===== src/rtl/seg7_scan_driver.sv =====
// Multiplexed common-anode seven-segment driver: double-buffered digit data,
// per-digit enable and blink, and a blanking window at the start of each slot.
module seg7_scan_driver #(
    parameter int NUM_DIGITS   = 4,
    parameter int CLK_DIV      = 100000,
    parameter int BLANK_CYCLES = 1000,
    parameter int BLINK_FRAMES = 64
) (
    input  logic                      clock,
    input  logic                      reset,
    input  logic                      load,
    input  logic [4*NUM_DIGITS-1:0]   value,
    input  logic [NUM_DIGITS-1:0]     digit_en,
    input  logic [NUM_DIGITS-1:0]     blink_en,
    output logic [NUM_DIGITS-1:0]     anode,
    output logic [6:0]                cathode,
    output logic                      frame_done
);

    localparam int PW = $clog2(CLK_DIV);
    localparam int IW = (NUM_DIGITS > 1) ? $clog2(NUM_DIGITS) : 1;
    localparam int BW = (BLINK_FRAMES > 1) ? $clog2(BLINK_FRAMES) : 1;

    localparam logic [PW-1:0] PRESC_LAST  = PW'(CLK_DIV - 1);
    localparam logic [PW-1:0] BLANK_LIMIT = PW'(BLANK_CYCLES);
    localparam logic [IW-1:0] SLOT_LAST   = IW'(NUM_DIGITS - 1);
    localparam logic [BW-1:0] BLINK_LAST  = BW'(BLINK_FRAMES - 1);

    // Active-low a..g segment pattern, bit 6 = a, bit 0 = g.
    function automatic logic [6:0] seg_decode(input logic [3:0] nibble);
        case (nibble)
            4'h0:    seg_decode = 7'h01;
            4'h1:    seg_decode = 7'h4F;
            4'h2:    seg_decode = 7'h12;
            4'h3:    seg_decode = 7'h06;
            4'h4:    seg_decode = 7'h4C;
            4'h5:    seg_decode = 7'h24;
            4'h6:    seg_decode = 7'h20;
            4'h7:    seg_decode = 7'h0F;
            4'h8:    seg_decode = 7'h00;
            4'h9:    seg_decode = 7'h04;
            4'hA:    seg_decode = 7'h08;
            4'hB:    seg_decode = 7'h60;
            4'hC:    seg_decode = 7'h31;
            4'hD:    seg_decode = 7'h42;
            4'hE:    seg_decode = 7'h30;
            default: seg_decode = 7'h38;
        endcase
    endfunction

    logic [PW-1:0]           presc_r;
    logic [IW-1:0]           slot_r;
    logic [BW-1:0]           blink_cnt_r;
    logic                    phase_r;
    logic                    pending_r;
    logic [4*NUM_DIGITS-1:0] shadow_value_r;
    logic [NUM_DIGITS-1:0]   shadow_en_r;
    logic [NUM_DIGITS-1:0]   shadow_blink_r;
    logic [4*NUM_DIGITS-1:0] active_value_r;
    logic [NUM_DIGITS-1:0]   active_en_r;
    logic [NUM_DIGITS-1:0]   active_blink_r;

    logic                    slot_end_s;
    logic                    frame_end_s;
    logic [3:0]              nibble_s;
    logic                    digit_on_s;
    logic                    blink_on_s;
    logic [NUM_DIGITS-1:0]   onehot_s;
    logic [NUM_DIGITS-1:0]   anode_s;
    logic [6:0]              cathode_s;

    // Slot and frame boundary detection.
    always_comb begin
        slot_end_s  = (presc_r == PRESC_LAST);
        frame_end_s = slot_end_s && (slot_r == SLOT_LAST);
    end

    // Select the current digit's data and form the next pin pattern.
    always_comb begin
        nibble_s   = 4'h0;
        digit_on_s = 1'b0;
        blink_on_s = 1'b0;
        onehot_s   = {NUM_DIGITS{1'b0}};
        anode_s    = {NUM_DIGITS{1'b1}};
        cathode_s  = 7'h7F;
        for (int k = 0; k < NUM_DIGITS; k++) begin
            if (slot_r == IW'(k)) begin
                nibble_s    = active_value_r[4*k +: 4];
                digit_on_s  = active_en_r[k];
                blink_on_s  = active_blink_r[k];
                onehot_s[k] = 1'b1;
            end else begin
                onehot_s[k] = 1'b0;
            end
        end
        // The blank window keeps the previous digit's charge from ghosting onto the next anode.
        if ((presc_r >= BLANK_LIMIT) && digit_on_s && !(blink_on_s && phase_r)) begin
            anode_s   = ~onehot_s;
            cathode_s = seg_decode(nibble_s);
        end else begin
            anode_s   = {NUM_DIGITS{1'b1}};
            cathode_s = 7'h7F;
        end
    end

    // Prescaler and slot index.
    always_ff @(posedge clock) begin
        if (reset) begin
            presc_r <= {PW{1'b0}};
            slot_r  <= {IW{1'b0}};
        end else if (slot_end_s) begin
            presc_r <= {PW{1'b0}};
            if (slot_r == SLOT_LAST) begin
                slot_r <= {IW{1'b0}};
            end else begin
                slot_r <= slot_r + IW'(1);
            end
        end else begin
            presc_r <= presc_r + PW'(1);
        end
    end

    // Blink frame counter and phase.
    always_ff @(posedge clock) begin
        if (reset) begin
            blink_cnt_r <= {BW{1'b0}};
            phase_r     <= 1'b0;
        end else if (frame_end_s) begin
            if (blink_cnt_r == BLINK_LAST) begin
                blink_cnt_r <= {BW{1'b0}};
                phase_r     <= ~phase_r;
            end else begin
                blink_cnt_r <= blink_cnt_r + BW'(1);
            end
        end else begin
            blink_cnt_r <= blink_cnt_r;
        end
    end

    // Shadow capture and frame-aligned transfer; the transfer reads the pre-load shadow.
    always_ff @(posedge clock) begin
        if (reset) begin
            pending_r      <= 1'b0;
            shadow_value_r <= {(4*NUM_DIGITS){1'b0}};
            shadow_en_r    <= {NUM_DIGITS{1'b0}};
            shadow_blink_r <= {NUM_DIGITS{1'b0}};
            active_value_r <= {(4*NUM_DIGITS){1'b0}};
            active_en_r    <= {NUM_DIGITS{1'b0}};
            active_blink_r <= {NUM_DIGITS{1'b0}};
        end else begin
            if (frame_end_s && pending_r) begin
                active_value_r <= shadow_value_r;
                active_en_r    <= shadow_en_r;
                active_blink_r <= shadow_blink_r;
            end else begin
                active_value_r <= active_value_r;
            end
            if (load) begin
                shadow_value_r <= value;
                shadow_en_r    <= digit_en;
                shadow_blink_r <= blink_en;
                pending_r      <= 1'b1;
            end else if (frame_end_s) begin
                pending_r      <= 1'b0;
            end else begin
                pending_r      <= pending_r;
            end
        end
    end

    // Registered pin drivers.
    always_ff @(posedge clock) begin
        if (reset) begin
            anode      <= {NUM_DIGITS{1'b1}};
            cathode    <= 7'h7F;
            frame_done <= 1'b0;
        end else begin
            anode      <= anode_s;
            cathode    <= cathode_s;
            frame_done <= frame_end_s;
        end
    end

endmodule


===== config.mk =====
export PLATFORM = ihp-sg13g2
export DESIGN_NAME = seg7_scan_driver
export DESIGN_NICKNAME = d
export VERILOG_FILES = /design/src/rtl/seg7_scan_driver.sv
export SDC_FILE = /design/constraint.sdc
export NUM_CORES = 1
export LEC_CHECK = 0
export BUFFER_PORTS_ARGS = -buffer_cell sg13g2_buf_2
export CAP_MARGIN = 5
export CELL_PAD_IN_SITES_DETAIL_PLACEMENT = 1
export CELL_PAD_IN_SITES_GLOBAL_PLACEMENT = 1
export CORE_MARGIN = 30
export CORE_UTILIZATION = 52
export DETAILED_ROUTE_END_ITERATION = 7
export PLACE_DENSITY = 0.83
export SETUP_SLACK_MARGIN = 0.3
export SKIP_LAST_GASP = 1
export SYNTH_ARGS = -nofsm -noshare
export SYNTH_HDL_FRONTEND = slang
export SYNTH_SLANG_ARGS = --single-unit

===== constraint.sdc =====
create_clock -name clock -period 3.5 [get_ports clock]
set_clock_uncertainty 0.1 [all_clocks]
set_input_delay 0.7 -clock clock [delete_from_list [all_inputs] [get_ports clock]]
set_output_delay 0.7 -clock clock [all_outputs]
set_load 0.01 [all_outputs]

* After elaboration in Yosys (flattened, before gate mapping)
Memory sizes are Yosys's and may differ from the RTL's. A register that Yosys moved wholly into a read port is not among the register bits.
Index checks and enable logic that the tools add are counted.
** Storage, ports and cells
- Register bits after elaboration :: 80
- Memory bits (read-only) :: 112
- Input bits :: 27
- Output and inout port bits :: 12
- Word-level logic and storage cells :: 57
- Memories :: 1
** Cells by class
- Add/subtract/negate cells :: 3
- $lt $le $gt $ge :: 1
- Equality and inequality tests :: 5
- Mux-type cells :: 20
- Bitwise logic cells :: 3
- Reduce and logical (&&, ||, !) cells :: 11
** Memory list
- (name not given) :: depth 16, bits a word 7, rd ports 1, clocked after memory_dff 1, write ports 0, line 31 : case (nibble)
** Operator list (number)
- $add 17x1->17 const B :: 1
- $eq 17x17->1 const B :: 1
- $ge 17x10->1 const B :: 1
- $mux 4 :: 4
- $mux 1 :: 14
- $add 6x1->6 const B :: 1
- $eq 6x6->1 const B :: 1
- $mux 6 :: 1
- $logic_and 1x1->1 :: 5
- $eq 2x2->1 const B :: 2
- $not 4->4 :: 1
- $reduce_or 2->1 :: 2
- $add 2x1->2 const B :: 1
- $eq 2x1->1 const B :: 1
- $logic_not 2->1 :: 1
- $mux 2 :: 1
- $not 1->1 :: 2
- $reduce_and 2->1 :: 1
- $reduce_bool 2->1 :: 1
- $logic_not 1->1 :: 1

* Longest topological paths before layout
- Depth in word-level cells :: 10
- Gate-level depth with buffers :: 8
- Depth with buffers taken out :: 5

* Worst setup path after synthesis
No wires, ideal clock.
- Path kind :: in2reg
- From :: input port reset
- To :: register cathode[6]
- Setup time :: 137 ps
- Arrival :: 1233 ps
- Data required time :: 3263 ps
- Slack :: 2031 ps
- Stages on the path :: 5
- Buffers on the path :: 2
- Cell sequence :: buf_1 -> nand2b_1 -> a221oi_1 -> buf_1 -> nand4_1
** Between the ends
- Word-level cells in the longest chain between the ends :: 1
** Ends and longest elaborated chain
- from (decl) :: line 10 : input logic reset,
- $reduce_or 2->1 (no line)
- to (decl) :: line 16 : output logic [6:0] cathode,
No other way between the ends.
A chain may end at the register's enable or synchronous reset.

* Final worst setup path
- From :: register presc_r[0]
- To :: register active_value_r[6]
** Between the ends
- Word-level cells in the longest chain between the ends :: 3
** Ends and longest elaborated chain
- from (decl) :: line 51 : logic [PW-1:0] presc_r;
- from (signal assigned) :: line 109 : presc_r <= {PW{1'b0}};
- from (signal assigned) :: line 112 : presc_r <= {PW{1'b0}};
- from (signal assigned) :: line 119 : presc_r <= presc_r + PW'(1);
- $eq 17x17->1 :: line 74 : slot_end_s = (presc_r == PRESC_LAST);
- $logic_and 1x1->1 :: line 75 : frame_end_s = slot_end_s && (slot_r == SLOT_LAST);
- $logic_and 1x1->1 :: line 151 : if (frame_end_s && pending_r) begin
- to (signal assigned) :: line 147 : active_value_r <= {(4*NUM_DIGITS){1'b0}};
- to (signal assigned) :: line 152 : active_value_r <= shadow_value_r;
- to (signal assigned) :: line 156 : active_value_r <= active_value_r;
- to (decl) :: line 59 : logic [4*NUM_DIGITS-1:0] active_value_r;
No other way between the ends.

==> metrics <==
clk sink count=between 80 and 90; initial antenna violation count=0; DRC errors left=0; top_reg_cell synth=dfrbpq_1; I/O Buffers=38; fill count=approximately 950; GPL Wtd Cong=between 0.4 and 0.5; via/cell ratio=between 5 and 6; Max VDD drop=between 9 and 10 mV; first-pass GRT wire length=21.28 mm; gr usage total=under 10%; Metal4 wire len=around 210 um; Die ar.=~0.033 mm^2; number of diodes=0; H-tree Lvls=4; # Taps=0; Finished Cell Area=0.009061 mm^2; power per cell area=around 220 mW/mm^2; CP arrival=a little over 2 ns; CP dominant cell by count=buf_1; max-fanout violation count=1; sequential-to-total area share from yosys stat=between 50% and 60%; Final Setup Violations=0; type of origin of the critical path=register; fin worst setup slack=1.542 ns; # Post-CTS Setup Buffers=0; highest clock rate=0.5108 GHz; cell family with most CP delay=simple AND/OR/NAND/NOR gates; vias in the first global route=approximately 3300; setup TNS=0 ns; initial core utilization=approximately 52%; outcome=finished, violations left; Final Hold Fails=0; Design Power=roughly 2000 uW; YS warnings=1; layout cell share with drive strength beyond 1=around 17%; dpl hpwl=around 10 mm; failing checks=max-fanout violations; GRT Residual Overflow=0; Max Cap Violations=0; die width=around 180 um; Worst Tran Pin Value=between 0.3 and 0.4 ns; CTS Hold Bufs=0; nets=~590; Distinct cells, synth=31; Routed wire per std cell=23.10 um; Multi-input gate area=about 0.0031 mm^2; Total Routed Length=between 10 and 15 mm; Worst-path clk slew=approximately 0.030 ns; RSZ-0062 raised after global routing=false; Tcrit/Tclk final=a little under three fifths; Seq cells post-synth=87; dpl ws=approximately 1.5 ns; crit-path max FO=8; Worst setup EP type=register; row cnt=32; Worst Path Required=between 3 and 4 ns; core footprint=approximately 0.015 mm^2; Storage cell area=0.004262 mm^2; CP max-delay cell=nor4_2; largest net degree at the start of global routing=17; Worst path max stage delay=0.33 ns; worst skew pair latency=0.34 ns; Metal2 WL=between 7 and 8 mm; Resize count post-CTS=0; relative slew slack=between 80 and 90%; crit path cell chain=and4_1 -> nand3_1 -> nor4_2 -> buf_1 -> buf_1 -> nand2_2 -> a21oi_2; critical path class=register to register; Bufs and invs on worst path=2; Routed Antenna Nets=0; clock tree root buffer cell=buf_4; vias post-DR=3077; number of detailed-route iterations in the first pass=4; Mean Syn Cell Area=between 15 and 20 um^2; min-delay worst type=register to register; Post-Syn Area=between 0.007 and 0.008 mm^2; DRT iter0 DRCs=between 100 and 150; Die H=~180 um; CTS tree=built; clk buf depth=2; fin crit period=between 1.5 and 2 ns; # IOs=39; WL Metal3=around 5.1 mm; cell count after synthesis=about 420; static leakage=0.3307 uW; cts bufs inserted=17; Final Max Slew Viols=0; Syn-to-layout area delta=17.98%; reg2reg setup slack=roughly 1.5 ns; Placed Instance Area=0.008620 mm^2
[layout make-up]
type,instances,share of cell area [%]
sequential,87,47.04
multi-input combinational,303,34.72
tie,87,6.968
timing repair buffer,69,6.288
clock buffer,17,4.325
clock inverter,9,0.5406
inverter,2,0.1201
[synthesized netlist by cell type, types with 2 or more instances]
cell type	instances	area [um^2]
or4_1	2	29.03
nand3_1	17	154.2
nor2b_1	6	54.43
or3_1	4	50.80
buf_1	24	174.2
dfrbpq_1	87	4262
a21oi_1	35	317.5
nand2b_1	35	317.5
and4_1	4	58.06
mux4_1	6	228.6
xnor2_1	8	116.1
xor2_1	14	203.2
nand4_1	7	76.20
or2_1	2	18.14
nor4_1	5	54.43
inv_1	2	10.89
nand3b_1	4	50.80
nor2_1	26	188.7
buf_8	2	47.17
nand2_1	66	479.0
and3_1	4	50.80
o21ai_1	8	72.58
a21oi_2	20	290.3
nand2_2	20	217.7
buf_2	2	18.14
and2_1	7	63.50
[sequential cells by signal, summed over array words and instances, names as in the netlist]
name            cells
active_value_r     16
frame_done          1
active_en_r         4
shadow_value_r     16
cathode             7
presc_r            17
shadow_blink_r      4
active_blink_r      4
pending_r           1
phase_r             1
slot_r              2
shadow_en_r         4
blink_cnt_r         6
anode               4
[kinds of logic after synthesis]
family | count (synthesis) | synth area share (%)
simple gates | 210 | 24.55
compound gates | 64 | 9.048
other cells | 1 | 0.09450
flops | 87 | 55.49
xor+xnor | 22 | 4.158
mux | 7 | 3.213
buf+inv | 31 | 3.449
[final timing paths]
kind,from,to,cells past startpoint
min,shadow_en_r[1],active_en_r[1],2
max reg2reg,presc_r[0],active_value_r[6],7
min reg2reg,shadow_en_r[1],active_en_r[1],2
max,presc_r[0],active_value_r[6],7
[through the flow]
stage                     hold slack [ns]  instances  utilization [%]
after floorplan                    0.1727        508                -
after global placement             0.1881        548            58.92
after global routing               0.2127        574            61.93
after detailed placement           0.1914        548            58.92
final                              0.1993        574            61.93
after CTS                          0.2030        574            61.93
[power by group]
part	internal [uW]	switching [uW]
logic	21.2	33.9
clock network	352	253
registers	1350	8.20
[worst min-delay path: stages, from the launching register on]
cell	delay [ns]
dfrbpq_1	0.18
nand2_2	0.04
a21oi_2	0.05
[placed cells by master (no fill, tap or decap), types with 5 or more instances in the layout]
cell       n
a21oi_1   35
a21oi_2   20
and2_1     7
buf_1     31
buf_2     38
buf_8     16
dfrbpq_1  87
inv_1     11
mux4_1     6
nand2_1   66
nand2_2   20
nand2b_1  35
nand3_1   17
nand4_1    7
nor2_1    26
nor2b_1    6
nor4_1     5
o21ai_1    8
tiehi     87
xnor2_1    8
xor2_1    14
[metal layers]
metal	share of wire, %	up-vias	GRT usage, %
Metal1	-	1698	-
Metal2	60	1357	15.35
Metal3	38	22	7.762
Metal4	1.6	0	0
Metal5	0	-	0
Note: power is estimated with default switching activity, not from simulation.
